### src/rtl/perceptron_classifier.sv
// Two-input perceptron inference engine with a shared 14x7 signed multiplier.
// It classifies Q3.4 samples against loaded Q6.8 weights and keeps saturating error/sample statistics.
module perceptron_classifier (
    input  logic        clk,
    input  logic        rst,
    input  logic        ld_w,
    input  logic [13:0] w1_in,
    input  logic [13:0] w2_in,
    input  logic [13:0] b_in,
    input  logic        in_valid,
    output logic        in_ready,
    input  logic [6:0]  x1_in,
    input  logic [6:0]  x2_in,
    input  logic [1:0]  t_in,
    output logic        out_valid,
    input  logic        out_ready,
    output logic [13:0] y_in,
    output logic [1:0]  y_class,
    output logic        mismatch,
    input  logic        clr_stats,
    output logic [7:0]  err_count,
    output logic [7:0]  sample_count
);

    typedef enum logic [1:0] {
        IDLE = 2'd0,
        MUL1 = 2'd1,
        MUL2 = 2'd2,
        OUT  = 2'd3
    } state_t;

    state_t      state;
    state_t      state_nx;

    logic [13:0] w1;
    logic [13:0] w2;
    logic [13:0] b;
    logic [13:0] acc;
    logic [6:0]  x1;
    logic [6:0]  x2;
    logic [1:0]  t;
    logic [7:0]  err_cnt;
    logic [7:0]  smp_cnt;

    logic [13:0] mul_w;
    logic [6:0]  mul_x;
    logic [17:0] prod;
    logic [13:0] p;
    logic [3:0]  frac_unused;
    logic        t_unused;
    logic        accept;
    logic        handshake;

    // in_ready is gated by rst so it reads low for the whole reset pulse.
    assign in_ready  = (state == IDLE) && !rst;
    assign out_valid = (state == OUT);
    assign accept    = in_valid && in_ready;
    assign handshake = out_valid && out_ready;

    always_ff @(posedge clk or posedge rst) begin
        if (rst) begin
            state <= IDLE;
        end else begin
            // NOTE: every clocked register uses <= so all flops see pre-edge values.
            state <= state_nx;
        end
    end

    always_comb begin
        // NOTE: default first so no path through the case leaves state_nx unassigned (no latch).
        state_nx = state;
        case (state)
            IDLE:    if (accept)    state_nx = MUL1;
            MUL1:                   state_nx = MUL2;
            MUL2:                   state_nx = OUT;
            OUT:     if (out_ready) state_nx = IDLE;
            default:                state_nx = IDLE;
        endcase
    end

    // Single multiplier: operands steered by the current multiply phase.
    always_comb begin
        mul_w = w1;
        mul_x = x1;
        if (state == MUL2) begin
            mul_w = w2;
            mul_x = x2;
        end
    end

    // Low 18 bits of the sign-extended product hold bits [17:4] of the 21-bit result,
    // which is the arithmetic shift by 4 truncated to 14 bits.
    assign prod             = {{4{mul_w[13]}}, mul_w} * {{11{mul_x[6]}}, mul_x};
    assign {p, frac_unused} = prod;

    always_ff @(posedge clk or posedge rst) begin
        if (rst) begin
            w1 <= '0;
            w2 <= '0;
            b  <= '0;
        end else if (state == IDLE && ld_w) begin
            w1 <= w1_in;
            w2 <= w2_in;
            b  <= b_in;
        end
    end

    always_ff @(posedge clk or posedge rst) begin
        if (rst) begin
            x1 <= '0;
            x2 <= '0;
            t  <= '0;
        end else if (accept) begin
            x1 <= x1_in;
            x2 <= x2_in;
            t  <= t_in;
        end
    end

    always_ff @(posedge clk or posedge rst) begin
        if (rst) begin
            acc <= '0;
        end else begin
            case (state)
                MUL1:    acc <= b + p;
                MUL2:    acc <= acc + p;
                default: acc <= acc;
            endcase
        end
    end

    // Clear wins over a coincident handshake; both counters stick at 8'hFF.
    always_ff @(posedge clk or posedge rst) begin
        if (rst) begin
            err_cnt <= '0;
            smp_cnt <= '0;
        end else if (clr_stats) begin
            err_cnt <= '0;
            smp_cnt <= '0;
        end else if (handshake) begin
            if (smp_cnt != 8'hFF) smp_cnt <= smp_cnt + 8'd1;
            if (mismatch && err_cnt != 8'hFF) err_cnt <= err_cnt + 8'd1;
        end
    end

    // Only the sign bit of the label matters: 01 is +1, 11 is -1.
    assign t_unused     = t[0];
    assign y_in         = acc;
    assign y_class      = acc[13] ? 2'b11 : 2'b01;
    assign mismatch     = (acc == 14'd0) || (acc[13] ^ t[1]);
    assign err_count    = err_cnt;
    assign sample_count = smp_cnt;

endmodule
### config.mk
export PLATFORM = asap7
export DESIGN_NAME = perceptron_classifier
export DESIGN_NICKNAME = d
export VERILOG_FILES = /design/src/rtl/perceptron_classifier.sv
export SDC_FILE = /design/constraint.sdc
export NUM_CORES = 1
export LEC_CHECK = 0
export ABC_AREA = 1
export BUFFER_PORTS_ARGS = -buffer_cell BUFx2_ASAP7_75t_R
export CAP_MARGIN = 20
export CORE_AREA = 1.5 1.5 13.1 21.9
export CORNER = BC
export CTS_CLUSTER_SIZE = 10
export DETAILED_ROUTE_END_ITERATION = 8
export DIE_AREA = 0 0 14.6 23.4
export HOLD_SLACK_MARGIN = 15.0
export PLACE_DENSITY = 0.86
export SYNTH_ARGS = -nofsm -noshare
export SYNTH_HDL_FRONTEND = slang
export SYNTH_SLANG_ARGS = --single-unit
export TNS_END_PERCENT = 30
### constraint.sdc
# times in ps, capacitances in fF
create_clock -name clk -period 883 [get_ports clk]
set_input_delay 44.15 -clock clk [delete_from_list [all_inputs] [get_ports clk]]
set_output_delay 44.15 -clock clk [all_outputs]
set_load 2 [all_outputs]
* Word-level counts from Yosys, hierarchy flattened
Index checks and enable logic that the tools add are counted.
** Cells by class
- $add $sub $neg :: 4
- Multiply operators :: 1
- Equal/unequal tests :: 7
- Muxes and demuxes :: 13
- Bitwise gates (word level) :: 1
- Reduce and logical (&&, ||, !) cells :: 16
** Operators by type and width (number)
- $mux W8 :: 6
- $add A14 B14 Y14 :: 2
- $pmux W14 S2 :: 1
- $mul A14 B7 Y18 :: 1
- $add A8 B1 Y8 const B :: 2
- $ne A8 B8 Y1 const B :: 2
- $logic_not A14 Y1 :: 1
- $mux W14 :: 1
- $pmux W2 S4 :: 1
- $reduce_bool A2 Y1 :: 4
- $mux W7 :: 1
- $mux W2 :: 3
- $reduce_and A2 Y1 :: 3
- $logic_and A1 B1 Y1 :: 5
- $eq A2 B2 Y1 const B :: 2
- $eq A2 B1 Y1 const B :: 1
- $logic_not A2 Y1 :: 1
- $ne A2 B1 Y1 const B :: 1
- $ne A2 B2 Y1 const B :: 1
- $logic_not A1 Y1 :: 1
- $logic_or A1 B1 Y1 :: 1
- $xor A1 B1 Y1 :: 1
** Word-level totals
- Flip-flop bits (word level) :: 90
- Input port bits :: 64
- Logic and storage cells :: 52

* Depth between registers and ports, before layout
Gate-level depths: netlist of run 1.
- Word-level depth :: 6
- Mapped depth :: 33
- Mapped depth without buffers :: 29

* Least setup slack after synthesis of run 1
Ideal clock, no wire load.
- Path kind :: flip-flop to flip-flop
- Start :: reg state[1]
- End :: reg acc[13], in the netlist y_in[13]
- Library setup time :: 15.1 ps
- Arrival :: 710.3 ps
- Data required time :: 867.9 ps
- Path slack :: 157.6 ps
- Cell stages (with the launch flop) :: 31
- Path buffers :: 6
- Clock period less this slack :: 725.4 ps
- Cells stage by stage :: DFFASRHQNx1 -> BUFx12f -> INVx8 -> NAND2x2 -> BUFx6f -> BUFx2 -> BUFx2 -> BUFx2 -> OA21x2 -> BUFx2 -> NOR2x1 -> FAx1 -> INVx1 -> FAx1 -> FAx1 -> FAx1 -> XOR2x2 -> AND3x1 -> OAI21x1 -> AOI21x1 -> OAI21x1 -> NAND2x1 -> AO221x1 -> FAx1 -> AND2x2 -> NOR2x1 -> AND2x2 -> AOI21x1 -> OAI21x1 -> OAI21x1 -> OAI21x1
** On the way
- Longest elaborated chain between the ends :: 5
** RTL lines
- start, declared :: line 32 : state_t state;
- start signal, assigned :: line 65 : state <= state_nx;
- $eq A2 B2 Y1 :: line 85, 124
- $mux W14 or $mux W7 (tied branches) :: line 85 : if (state == MUL2) begin
- $mul A14 B7 Y18 :: line 93 : assign prod = {{4{mul_w[13]}}, mul_w} * {{11{mul_x[6]}}, mul_x};
- $add A14 B14 Y14, on equally long branches :: line 126, 125
- $pmux W14 S2 :: line 124 : case (state)
- end signal, assigned :: line 125 : MUL1: acc <= b + p;
- end signal, assigned :: line 126 : MUL2: acc <= acc + p;
- end, declared :: line 38 : logic [13:0] acc;
Several ways; a longest one is shown, not always the timed one.
A chain may end at the register's enable or synchronous reset.

* Worst setup path in the final report of run 1
- Start :: reg state[0]
- End :: reg acc[13], in the netlist y_in[13]
The elaborated chain is that of the path after synthesis.

==> summary.md, run 1 <==
| Metric | Value |
|---|---|
| Hold-fix buffers, CTS | `98` |
| Number of buffers between clock root and the deepest sink | `2` |
| Area of the mapped netlist | `roughly 130 um2` |
| Min Tclk post-route | `782 ps` |
| Most frequently used cell type in the post-synthesis netlist | `INVx1_ASAP7_75t_R` |
| FMAX | `roughly 1300 MHz` |
| Run status | `completed` |
| Clock sinks | `89` |
| Detailed-placement wirelength estimate | `between 2 and 2.5 mm` |
| Flip-flop and latch count after synthesis | `89` |
| Avg Cell Area, Syn | `about 0.12 um2` |
| Wire length of the first global-routing pass | `between 4 and 5 mm` |
| Syn. warnings | `1` |
| Post-route setup TNS | `0 ps` |
| Most used flip-flop cell after synthesis | `DFFASRHQNx1_ASAP7_75t_R` |
| Critical Path Fanout Max | `19` |
| Die boundary width | `about 15 um` |
| Type of the worst setup path | `reg2reg` |
| Post-synthesis cell type count | `32` |
| Required time reported for the critical path endpoint | `between 900 and 1000 ps` |
| All-layer global routing usage | `9.36%` |
| Via density | `6.21` |
| Number of DRC violations after detailed routing | `0` |
| Max-slew violation count | `0` |
| TritonCTS buffer count | `9` |
| Die span in y | `23.4 um` |
| Aggregate global routing overflow | `0` |
| Residual antenna-violating net count after detailed routing | `0` |
| Leading post-synthesis cells by cell area | `DFFASRHQNx1_ASAP7_75t_R (27%), NOR2x1_ASAP7_75t_R (11%), FAx1_ASAP7_75t_R (11%)` |
| Routed wire length on M3 | `1.56 mm` |
| TritonCTS clock tree | `done` |
| Worst hold path class | `in2reg` |
| Largest net degree at the start of global routing | `60` |
| Die Outline Area | `342 um2` |
| Setup clock skew after layout | `approximately 4.1 ps` |
| Filler Cells Inserted | `about 1100` |
| Starting Density | `between 50% and 60%` |
| Fraction of final layout cells sized beyond drive strength 1 | `a little under a third` |
| H-tree depth reported by CTS | `3` |
| Final Routed Wirelength | `2.52 mm` |
| Cell breakdown of the critical path | `NAND2x2 > AO21x1 > NOR2x1 > FAx1 > INVx1 > FAx1 > FAx1 > FAx1 > XOR2x2 > AND3x1 > OAI21x1 > AOI21x1 > OAI21x1 > NAND2x1 > AO221x1 > FAx1 > AND2x2 > NOR2x1 > AND2x2 > AOI21x1 > OAI21x1 > OAI21x1 > OAI21x1` |
| Ratio of final minimum period to clock period | `about nine tenths` |
| Cell taking the most area after synthesis | `DFFASRHQNx1_ASAP7_75t_R` |
| IO Count | `between 90 and 100` |
| Max_slew headroom | `41.3%` |
| Uppermost layer routed | `M5` |
| Net count, final | `about 1400` |
| Area growth from synthesis to layout | `17.4%` |
| Via count of the first global-routing pass | `roughly 9300` |
| Largest delay share family, worst path | `adder cells` |
| Async set-or-reset flop fraction in the synthesized netlist | `between 90% and 100%` |
| Critical Path Max Stage Delay | `about 80 ps` |
| Worst-margin pin slew | `188 ps` |
| Area of the core | `234 um2` |
| Unrepaired setup endpoints after global routing | `no` |
| Number of optimization iterations in the first detailed-route pass | `4` |
| Clock transition at the registers of the reported paths | `about 20 ps` |
| Clk root buf | `BUFx4_ASAP7_75t_R` |
| Via count | `approximately 9100` |
| DR WL M4 | `approximately 190 um` |
| Startpoint kind of the worst setup timing path | `register` |
| Area share of the largest cell type after synthesis | `around 27%` |
| Portion of the post-synthesis area used by sequential elements | `a little over a quarter` |
| Top cells by instance count after synthesis | `INVx1_ASAP7_75t_R (185), NOR2x1_ASAP7_75t_R (158), NAND2x1_ASAP7_75t_R (95)` |
| Drt wl/cell | `approximately 1.7 um` |
| Data arrival time of the critical path | `between 800 and 900 ps` |
| Violation count after the first detailed-route iteration | `145` |
| Later-pin clock latency in the skew report | `52 ps` |
| Endpoint class of the critical path | `register` |
| Cell with the largest stage delay on the worst path | `FAx1_ASAP7_75t_R` |
| Number of buffers added on ports | `96` |
| Max-cap viol count | `0` |
| Final weighted congestion of routability-driven global placement | `between 0.5 and 0.6` |
| Std-Cell Rows | `75` |
| Number of endpoints failing setup at the final stage | `0` |
| CTS resizes | `0` |
| Number of antenna cells inserted | `0` |
| Final hold violation count | `0` |
| Post-CTS Repair Setup Buffers | `0` |
| Cells after synthesis | `around 1000` |
| Routed M2 length | `roughly 660 um` |
| Critical path buffer and inverter count | `1` |
-- tightest hold or removal path: stages --
cell                delay, ps
BUFx2_ASAP7_75t_R          10
BUFx2_ASAP7_75t_R          12
OA21x2_ASAP7_75t_R         16
-- through the flow --
stage | util [%] | setup slack [ps] | hold WS [ps] | instance area, um2 | cells
2_1_floorplan | - | 158 | 45.0 | 130 | 1133
3_3_place_gp | 59.1 | 113 | 46.7 | 138 | 1343
3_5_place_dp | 59.1 | 103 | 47.1 | 138 | 1343
4_1_cts | 63.1 | 99.1 | 15.1 | 148 | 1457
5_1_grt | 63.1 | 71.4 | 15.2 | 148 | 1459
6_report | 63.1 | 101 | 18.6 | 148 | 1459
-- cell usage in the layout (no fill, tap or decap), drive strengths merged, types with 7 or more instances in the layout --
cell,n
XOR2,46
INV,196
DFFASRHQN,89
XNOR2,7
NAND2,101
AND2,56
BUF,213
AO21,77
OA21,66
FA,66
AOI21,35
NAND3,10
NOR2,162
TIEHI,90
AND3,24
OAI21,49
-- cell type report --
cell class | count | area (um2) | area share, %
timing repair buffer | 203 | 14.9 | 10.1
tap | 150 | 4.37 | 2.96
clock inverter | 6 | 0.991 | 0.671
multi-input combinational | 719 | 80.0 | 54.2
tie | 90 | 3.94 | 2.67
inverter | 192 | 8.62 | 5.83
clock buffer | 10 | 1.15 | 0.780
sequential | 89 | 33.7 | 22.8
-- state kept, by name, summed over array words and instances, names as in the netlist --
| register | flops |
|---|---|
| w2 | 14 |
| x1 | 7 |
| state | 2 |
| y_in | 14 |
| b | 14 |
| sample_count | 8 |
| err_count | 8 |
| w1 | 14 |
| t | 1 |
| x2 | 7 |
-- final timing paths --
path	cells after the start	slack, ps	start	end
worst max-delay path	23	101	state[0]$_DFFE_PP0P_	y_in[13]$_DFFE_PP0P_
worst min-delay path	3	19	w1_in[6]	w1[6]$_DFFE_PP0P_
worst max register to register	23	101	state[0]$_DFFE_PP0P_	y_in[13]$_DFFE_PP0P_
worst min register to register	2	48	w1[7]$_DFFE_PP0P_	w1[7]$_DFFE_PP0P_
max in group asynchronous	4	749	rst	w1[9]$_DFFE_PP0P_
min in group asynchronous	3	24	rst	err_count[6]$_DFFE_PP0P_
-- metal layers --
metal  track usage, %  up-vias
M7                  0        -
M6                  0        0
M5               3.23        0
M4               1.80       86
M3               23.8      482
M2               15.7     5007
M1                  -     3492
-- kinds of logic after synthesis --
| group | share of synthesized area [%] |
|---|---|
| AOI/OAI and AO/OA | 19.3 |
| and+or+nand+nor | 26.4 |
| adders and majority gates | 11.0 |
| other | 0.0348 |
| xor gates and xnor gates | 6.78 |
| DFF | 26.8 |
| buffers and inverters | 9.65 |
Power of run 1 is left out: the tool's default activity adds up to more than one toggle a clock period on the data nets, which glitch-free logic cannot reach.
==> run 2, diff against run 1 <==
--- a/config.mk
+++ b/config.mk
@@ -8,11 +8,11 @@
 export ABC_AREA = 1
 export BUFFER_PORTS_ARGS = -buffer_cell BUFx2_ASAP7_75t_R
 export CAP_MARGIN = 20
-export CORE_AREA = 1.5 1.5 13.1 21.9
+export CORE_AREA = 1 1 12.6 21.4
 export CORNER = BC
 export CTS_CLUSTER_SIZE = 10
 export DETAILED_ROUTE_END_ITERATION = 8
-export DIE_AREA = 0 0 14.6 23.4
+export DIE_AREA = 0 0 13.6 22.4
 export HOLD_SLACK_MARGIN = 15.0
 export PLACE_DENSITY = 0.86
 export SYNTH_ARGS = -nofsm -noshare
==> run 2 against run 1 <==
Compared with the run above:
- hold slack lost 0.56 ps
- sequential share of layout area grew 0.23 points
- die area shrank 11%
- highest routed layer unchanged
- critical path depth is the same
- cell count shrank 1.2%
- critical endpoint unchanged
- routed wire length shrank 1.8%
- first-iteration DRC count shrank 29%
- critical path type unchanged
- global-route usage grew 1.0 points
==> summary.md, run 2 (synthesis results as in run 1) <==
| Metric | Value |
|---|---|
| Run status | `completed (unchanged)` |
| Via density | `6.17 (was 6.21)` |
| Worst Slack Setup Final | `94.1 ps (was 101 ps)` |
| Max-slew violation count | `0 (unchanged)` |
| Unrepaired setup endpoints after global routing | `no (unchanged)` |
| Detailed-placement wirelength estimate | `2.04 mm (was 2.10 mm)` |
| Clk root buf | `BUFx4_ASAP7_75t_R (unchanged)` |
| Worst hold path class | `in2reg (unchanged)` |
| Net count, final | `1417 (was 1434)` |
| Clock sinks | `89 (unchanged)` |
| Number of DRC violations after detailed routing | `0 (unchanged)` |
| H-tree depth reported by CTS | `3 (unchanged)` |
| Max-cap viol count | `0 (unchanged)` |
| Die Outline Area | `305 um2 (was 342 um2)` |
| Area of the core | `234 um2 (unchanged)` |
| Required time reported for the critical path endpoint | `920 ps (about the same)` |
| All-layer global routing usage | `10.4% (was 9.36%)` |
| TritonCTS clock tree | `done (unchanged)` |
| TritonCTS buffer count | `9 (unchanged)` |
| Number of buffers added on ports | `96 (unchanged)` |
| Ratio of final minimum period to clock period | `89.3% (was 88.6%)` |
| Final hold violation count | `0 (unchanged)` |
| Min Tclk post-route | `789 ps (was 782 ps)` |
| Final weighted congestion of routability-driven global placement | `0.608 (was 0.572)` |
| Worst-margin pin slew | `196 ps (was 188 ps)` |
| Highest-count cells in the layout ignoring fill and taps | `INVx1_ASAP7_75t_R (184), BUFx2_ASAP7_75t_R (180), NOR2x1_ASAP7_75t_R (158) (was BUFx2_ASAP7_75t_R (196), INVx1_ASAP7_75t_R (184), NOR2x1_ASAP7_75t_R (158))` |
| Residual antenna-violating net count after detailed routing | `0 (unchanged)` |
| Clock transition at the registers of the reported paths | `21 ps (was 20 ps)` |
| Number of optimization iterations in the first detailed-route pass | `4 (unchanged)` |
| Area growth from synthesis to layout | `16.2% (was 17.4%)` |
| Violation count after the first detailed-route iteration | `103 (was 145)` |
| Wire length of the first global-routing pass | `4.08 mm (was 4.23 mm)` |
| Endpoint class of the critical path | `register (unchanged)` |
| Startpoint kind of the worst setup timing path | `register (unchanged)` |
| Aggregate global routing overflow | `0 (unchanged)` |
| Filler Cells Inserted | `1152 (was 1118)` |
| FMAX | `1270 MHz (was 1280 MHz)` |
| Area occupied by multi-input gates | `80.0 um2 (unchanged)` |
| Max_slew headroom | `38.8% (was 41.3%)` |
| Number of buffers between clock root and the deepest sink | `2 (unchanged)` |
| Number of antenna cells inserted | `0 (unchanged)` |
| Later-pin clock latency in the skew report | `50 ps (was 52 ps)` |
| Data arrival time of the critical path | `826 ps (was 820 ps)` |
| Number of endpoints failing setup at the final stage | `0 (unchanged)` |
| Fraction of final layout cells sized beyond drive strength 1 | `31.0% (was 31.9%)` |
| IO Count | `99 (unchanged)` |
| CTS resizes | `0 (unchanged)` |
| Post-route setup TNS | `0 ps (unchanged)` |
| Setup clock skew after layout | `3.55 ps (was 4.07 ps)` |
| Die span in y | `22.4 um (was 23.4 um)` |
| Type of the worst setup path | `reg2reg (unchanged)` |
| Final design utilization | `62.5% (was 63.1%)` |
| Leading cell type in the layout, fill and taps excluded | `INVx1_ASAP7_75t_R (was BUFx2_ASAP7_75t_R)` |
| Final Routed Wirelength | `2.47 mm (was 2.52 mm)` |
| Post-CTS Repair Setup Buffers | `0 (unchanged)` |
| Die boundary width | `13.6 um (was 14.6 um)` |
| Drt wl/cell | `1.72 um (was 1.73 um)` |
| Via count | `8900 (was 9067)` |
| Pre-CTS WS | `94.0 ps (was 103 ps)` |
| Critical Path Fanout Max | `19 (unchanged)` |
| Largest net degree at the start of global routing | `64 (was 60)` |
| Sequential Area | `33.7 um2 (unchanged)` |
| Std-Cell Rows | `75 (unchanged)` |
| Via count of the first global-routing pass | `9070 (was 9267)` |
| Starting Density | `53.8% (unchanged)` |
[run 2: through the flow]
stage	hold slack, ps	cell area, um2	std cells
after global placement	46.8	138	1343
after detailed placement	46.2	138	1343
after floorplan	45.0	130	1133
after CTS	15.1	145	1428
after global routing	15.0	146	1442
final	18.1	146	1442
[run 2: what timing repair did]
action | 4_1_cts | 5_1_grt
hold endpoints to repair | 85 | 14
hold buffers | 69 | 14
endpoints found under the setup margin | 0 | 0
[run 2: routing by layer]
metal  vias to the layer above  track usage, %  wire [um]
M6                           0               0          0
M3                         432            26.4       1540
M2                        4915            17.2        653
M1                        3460               -          -
M5                           0            3.74        112
M7                           -               0          0
M4                          93            2.09        163
[run 2: final timing paths]
| check | slack (ps) | from | cells past startpoint | end |
|---|---|---|---|---|
| hold / removal | 18 | w2_in[11] | 3 | w2[11]$_DFFE_PP0P_ |
| hold reg to reg | 48 | err_count[1]$_DFFE_PP0P_ | 2 | err_count[1]$_DFFE_PP0P_ |
| min in group asynchronous | 21 | rst | 3 | err_count[6]$_DFFE_PP0P_ |
| setup / recovery | 94 | state[0]$_DFFE_PP0P_ | 23 | y_in[13]$_DFFE_PP0P_ |
| setup reg to reg | 94 | state[0]$_DFFE_PP0P_ | 23 | y_in[13]$_DFFE_PP0P_ |
| max in group asynchronous | 755 | rst | 4 | w1[2]$_DFFE_PP0P_ |
[run 2: final cells by class]
cell class              count  share of cell area [%]
clock buffers              11                   0.838
clock inverters             5                   0.449
inverters                 192                    5.89
multi-input cells         719                    54.7
flip-flops and latches     89                    23.1
well taps                 150                    2.99
tie cells                  90                    2.69
repair buffers            186                    9.34
[run 2: worst max-delay path: stages (launching register included)]
cell and delay (ps):
DFFASRHQNx1_ASAP7_75t_R 81, NAND2x2_ASAP7_75t_R 54, AO21x1_ASAP7_75t_R 63, NOR2x1_ASAP7_75t_R 28, FAx1_ASAP7_75t_R 34, INVx1_ASAP7_75t_R 15, FAx1_ASAP7_75t_R 52, FAx1_ASAP7_75t_R 57
FAx1_ASAP7_75t_R 81, XOR2x2_ASAP7_75t_R 41, AND3x1_ASAP7_75t_R 23, OAI21x1_ASAP7_75t_R 11, AOI21x1_ASAP7_75t_R 14, OAI21x1_ASAP7_75t_R 16, NAND2x1_ASAP7_75t_R 11, AO221x1_ASAP7_75t_R 22
FAx1_ASAP7_75t_R 55, AND2x2_ASAP7_75t_R 26, NOR2x1_ASAP7_75t_R 14, AND2x2_ASAP7_75t_R 24, AOI21x1_ASAP7_75t_R 14, OAI21x1_ASAP7_75t_R 8, OAI21x1_ASAP7_75t_R 9, OAI21x1_ASAP7_75t_R 11
Power of run 2 is left out for the same reason.
==> run 3, diff against run 2 <==
==> constraint.sdc (replaced) <==
# times in ps, capacitances in fF
create_clock -name clk -period 760 [get_ports clk]
set_input_delay 38 -clock clk [delete_from_list [all_inputs] [get_ports clk]]
set_output_delay 38 -clock clk [all_outputs]
set_load 2 [all_outputs]
==> run 3 against run 2 <==
Compared with the run above:
- register-to-register slack got worse by 54 ps
- die area is the same
- sequential share of layout area fell by 0.44 points
- via count rose by 3.9%
- core utilization increased by 1.2 points
- fmax is 9.6% higher
- setup slack worse by 54 ps
- critical endpoint unchanged
- global-route usage increased by 0.40 points
- clock skew fell by 0.16 ps
- non-clock buffer count up 43
- first-iteration DRC count increased by 100%
==> summary.md, run 3 (synthesis results as in run 1) <==
| Metric | Value |
|---|---|
| Max_slew headroom | `40.1% (was 38.8%)` |
| Number of optimization iterations in the first detailed-route pass | `4 (unchanged)` |
| TritonCTS buffer count | `9 (unchanged)` |
| Die boundary width | `13.6 um (unchanged)` |
| Run status | `completed (unchanged)` |
| Worst r2r dst | `y_in[13]$_DFFE_PP0P_ (unchanged)` |
| Final weighted congestion of routability-driven global placement | `0.617 (was 0.608)` |
| Residual antenna-violating net count after detailed routing | `0 (unchanged)` |
| Endpoint class of the critical path | `register (unchanged)` |
| Area growth from synthesis to layout | `18.4% (was 16.2%)` |
| Required time reported for the critical path endpoint | `797 ps (was 920 ps)` |
| Highest-count cells in the layout ignoring fill and taps | `BUFx2_ASAP7_75t_R (216), INVx1_ASAP7_75t_R (184), NOR2x1_ASAP7_75t_R (158) (was INVx1_ASAP7_75t_R (184), BUFx2_ASAP7_75t_R (180), NOR2x1_ASAP7_75t_R (158))` |
| Startpoint kind of the worst setup timing path | `register (unchanged)` |
| Slack of the worst reg-to-reg path | `40 ps (was 94 ps)` |
| TritonCTS clock tree | `done (unchanged)` |
| Via count of the first global-routing pass | `9478 (was 9070)` |
| Final hold violation count | `0 (unchanged)` |
| Fraction of final layout cells sized beyond drive strength 1 | `33.1% (was 31.0%)` |
| End point of the critical path | `y_in[13]$_DFFE_PP0P_ (unchanged)` |
| Ratio of final minimum period to clock period | `94.7% (was 89.3%)` |
| Largest net degree at the start of global routing | `57 (was 64)` |
| Starting Density | `53.8% (unchanged)` |
| Via density | `6.23 (was 6.17)` |
| Min Tclk post-route | `720 ps (was 789 ps)` |
| Routed wire length on M3 | `1.61 mm (was 1.54 mm)` |
| Via count | `9244 (was 8900)` |
| Depth of the worst register-to-register path | `27 (was 23)` |
| Drt wl/cell | `1.72 um (about the same)` |
| Later-pin clock latency in the skew report | `51 ps (was 50 ps)` |
| Worst hold path class | `in2reg (unchanged)` |
| All-layer global routing usage | `10.8% (was 10.4%)` |
| Wire length of the first global-routing pass | `4.25 mm (was 4.08 mm)` |
| Die span in y | `22.4 um (unchanged)` |
| Worst reg2reg startpoint | `state[1]$_DFFE_PP0P_ (was state[0]$_DFFE_PP0P_)` |
| CTS resizes | `0 (unchanged)` |
| H-tree depth reported by CTS | `3 (unchanged)` |
| Std-Cell Rows | `75 (unchanged)` |
| Die Outline Area | `305 um2 (unchanged)` |
| Number of antenna cells inserted | `0 (unchanged)` |
| Worst-margin pin slew | `192 ps (was 196 ps)` |
| Filler Cells Inserted | `1150 (was 1152)` |
| Number of buffers between clock root and the deepest sink | `2 (unchanged)` |
| IO Count | `99 (unchanged)` |
| Final Routed Wirelength | `2.55 mm (was 2.47 mm)` |
| Post-route setup TNS | `0 ps (unchanged)` |
| Area of the core | `234 um2 (unchanged)` |
| Data arrival time of the critical path | `757 ps (was 826 ps)` |
| Aggregate global routing overflow | `0 (unchanged)` |
| Critical Path Fanout Max | `28 (was 19)` |
| Critical Path Source | `state[1]$_DFFE_PP0P_ (was state[0]$_DFFE_PP0P_)` |
| Max-slew violation count | `0 (unchanged)` |
| Clk root buf | `BUFx4_ASAP7_75t_R (unchanged)` |
| Setup clock skew after layout | `3.39 ps (was 3.55 ps)` |
| Unrepaired setup endpoints after global routing | `no (unchanged)` |
| Number of DRC violations after detailed routing | `0 (unchanged)` |
| Clock sinks | `89 (unchanged)` |
| Max-cap viol count | `0 (unchanged)` |
| Number of buffers added on ports | `96 (unchanged)` |
| Clock transition at the registers of the reported paths | `19 ps (was 21 ps)` |
| Routed M2 length | `671 um (was 653 um)` |
| Type of the worst setup path | `reg2reg (unchanged)` |
| DR WL M4 | `186 um (was 163 um)` |
| Violation count after the first detailed-route iteration | `211 (was 103)` |
| Number of endpoints failing setup at the final stage | `0 (unchanged)` |
| Detailed-placement wirelength estimate | `2.04 mm (about the same)` |
| Leading cell type in the layout, fill and taps excluded | `BUFx2_ASAP7_75t_R (was INVx1_ASAP7_75t_R)` |
| Net count, final | `1460 (was 1417)` |
| FMAX | `1390 MHz (was 1270 MHz)` |
[run 3: cell types whose count changed in the layout (fill, tap and decap cells not counted), sizes merged]
cell / change
BUF: +43
CKINVDC: -1
[run 3: worst min-delay path by stage]
| stage | endpoint | cells after the start | from | slack [ps] |
|---|---|---|---|---|
| finish | w2[0]$_DFFE_PP0P_ | 3 | ld_w | 18 |
| global route | w2[0]$_DFFE_PP0P_ | 3 | ld_w | 15 |
| CTS | w2[0]$_DFFE_PP0P_ | 3 | ld_w | 15 |
| detailed placement | err_count[6]$_DFFE_PP0P_ | 1 | err_count[6]$_DFFE_PP0P_ | 46 |
| global placement | err_count[6]$_DFFE_PP0P_ | 1 | err_count[6]$_DFFE_PP0P_ | 47 |
| floorplan | t[1]$_DFFE_PP0P_ | 1 | t_in[1] | 41 |
[run 3: layer usage]
metal	share of wire, %	track usage [%]
M7	0	0
M6	0	0
M5	3.2	2.82
M4	7.3	1.93
M3	63	27.8
M2	26	18.7
[run 3: cell type report]
type                    count  area (um2)  area share (%)
flip-flops and latches     89        33.7            22.6
tie cells                  90        3.94            2.64
repair buffers            229        16.9            11.3
well taps                 150        4.37            2.93
inverters                 192        8.62            5.78
clock inverters             4       0.350           0.235
clock buffers              11        1.17           0.782
multi-input cells         719        80.0            53.7
[run 3: critical path, cell delays in order, from the launching register on]
cell	delay [ps]
DFFASRHQNx1_ASAP7_75t_R	61
INVx8_ASAP7_75t_R	20
NAND2x2_ASAP7_75t_R	32
OAI21x1_ASAP7_75t_R	40
BUFx3_ASAP7_75t_R	27
NOR2x1_ASAP7_75t_R	16
FAx1_ASAP7_75t_R	33
INVx1_ASAP7_75t_R	14
FAx1_ASAP7_75t_R	31
INVx1_ASAP7_75t_R	16
FAx1_ASAP7_75t_R	31
INVx1_ASAP7_75t_R	13
FAx1_ASAP7_75t_R	50
NOR2x1_ASAP7_75t_R	21
NOR2x1_ASAP7_75t_R	31
AND2x2_ASAP7_75t_R	26
AO21x1_ASAP7_75t_R	22
INVx1_ASAP7_75t_R	19
NAND2x1_ASAP7_75t_R	8
AO221x1_ASAP7_75t_R	24
FAx1_ASAP7_75t_R	49
AND2x2_ASAP7_75t_R	25
NOR2x1_ASAP7_75t_R	15
AND2x2_ASAP7_75t_R	24
AOI21x1_ASAP7_75t_R	14
OAI21x1_ASAP7_75t_R	9
OAI21x1_ASAP7_75t_R	9
OAI21x1_ASAP7_75t_R	11
[run 3: through the flow]
step           utilization [%]  instances  hold slack, ps  worst slack, ps  cell area [um2]
2_1_floorplan                -       1133            40.9             34.6              130
3_5_place_dp              59.3       1348            45.8             23.9              139
5_1_grt                   63.7       1484            15.5             4.54              149
6_report                  63.7       1484            18.2             40.0              149
3_3_place_gp              59.3       1348            46.9             37.3              139
4_1_cts                   63.6       1482            15.1             21.0              149
[run 3: repair_timing]
item / in CTS / in global routing
setup buffers: 0 / 2
setup endpoints to repair: 0 / 1
endpoints found under the hold margin: 97 / 0
hold buffers: 119 / 0
Power of run 3 is left out for the same reason.
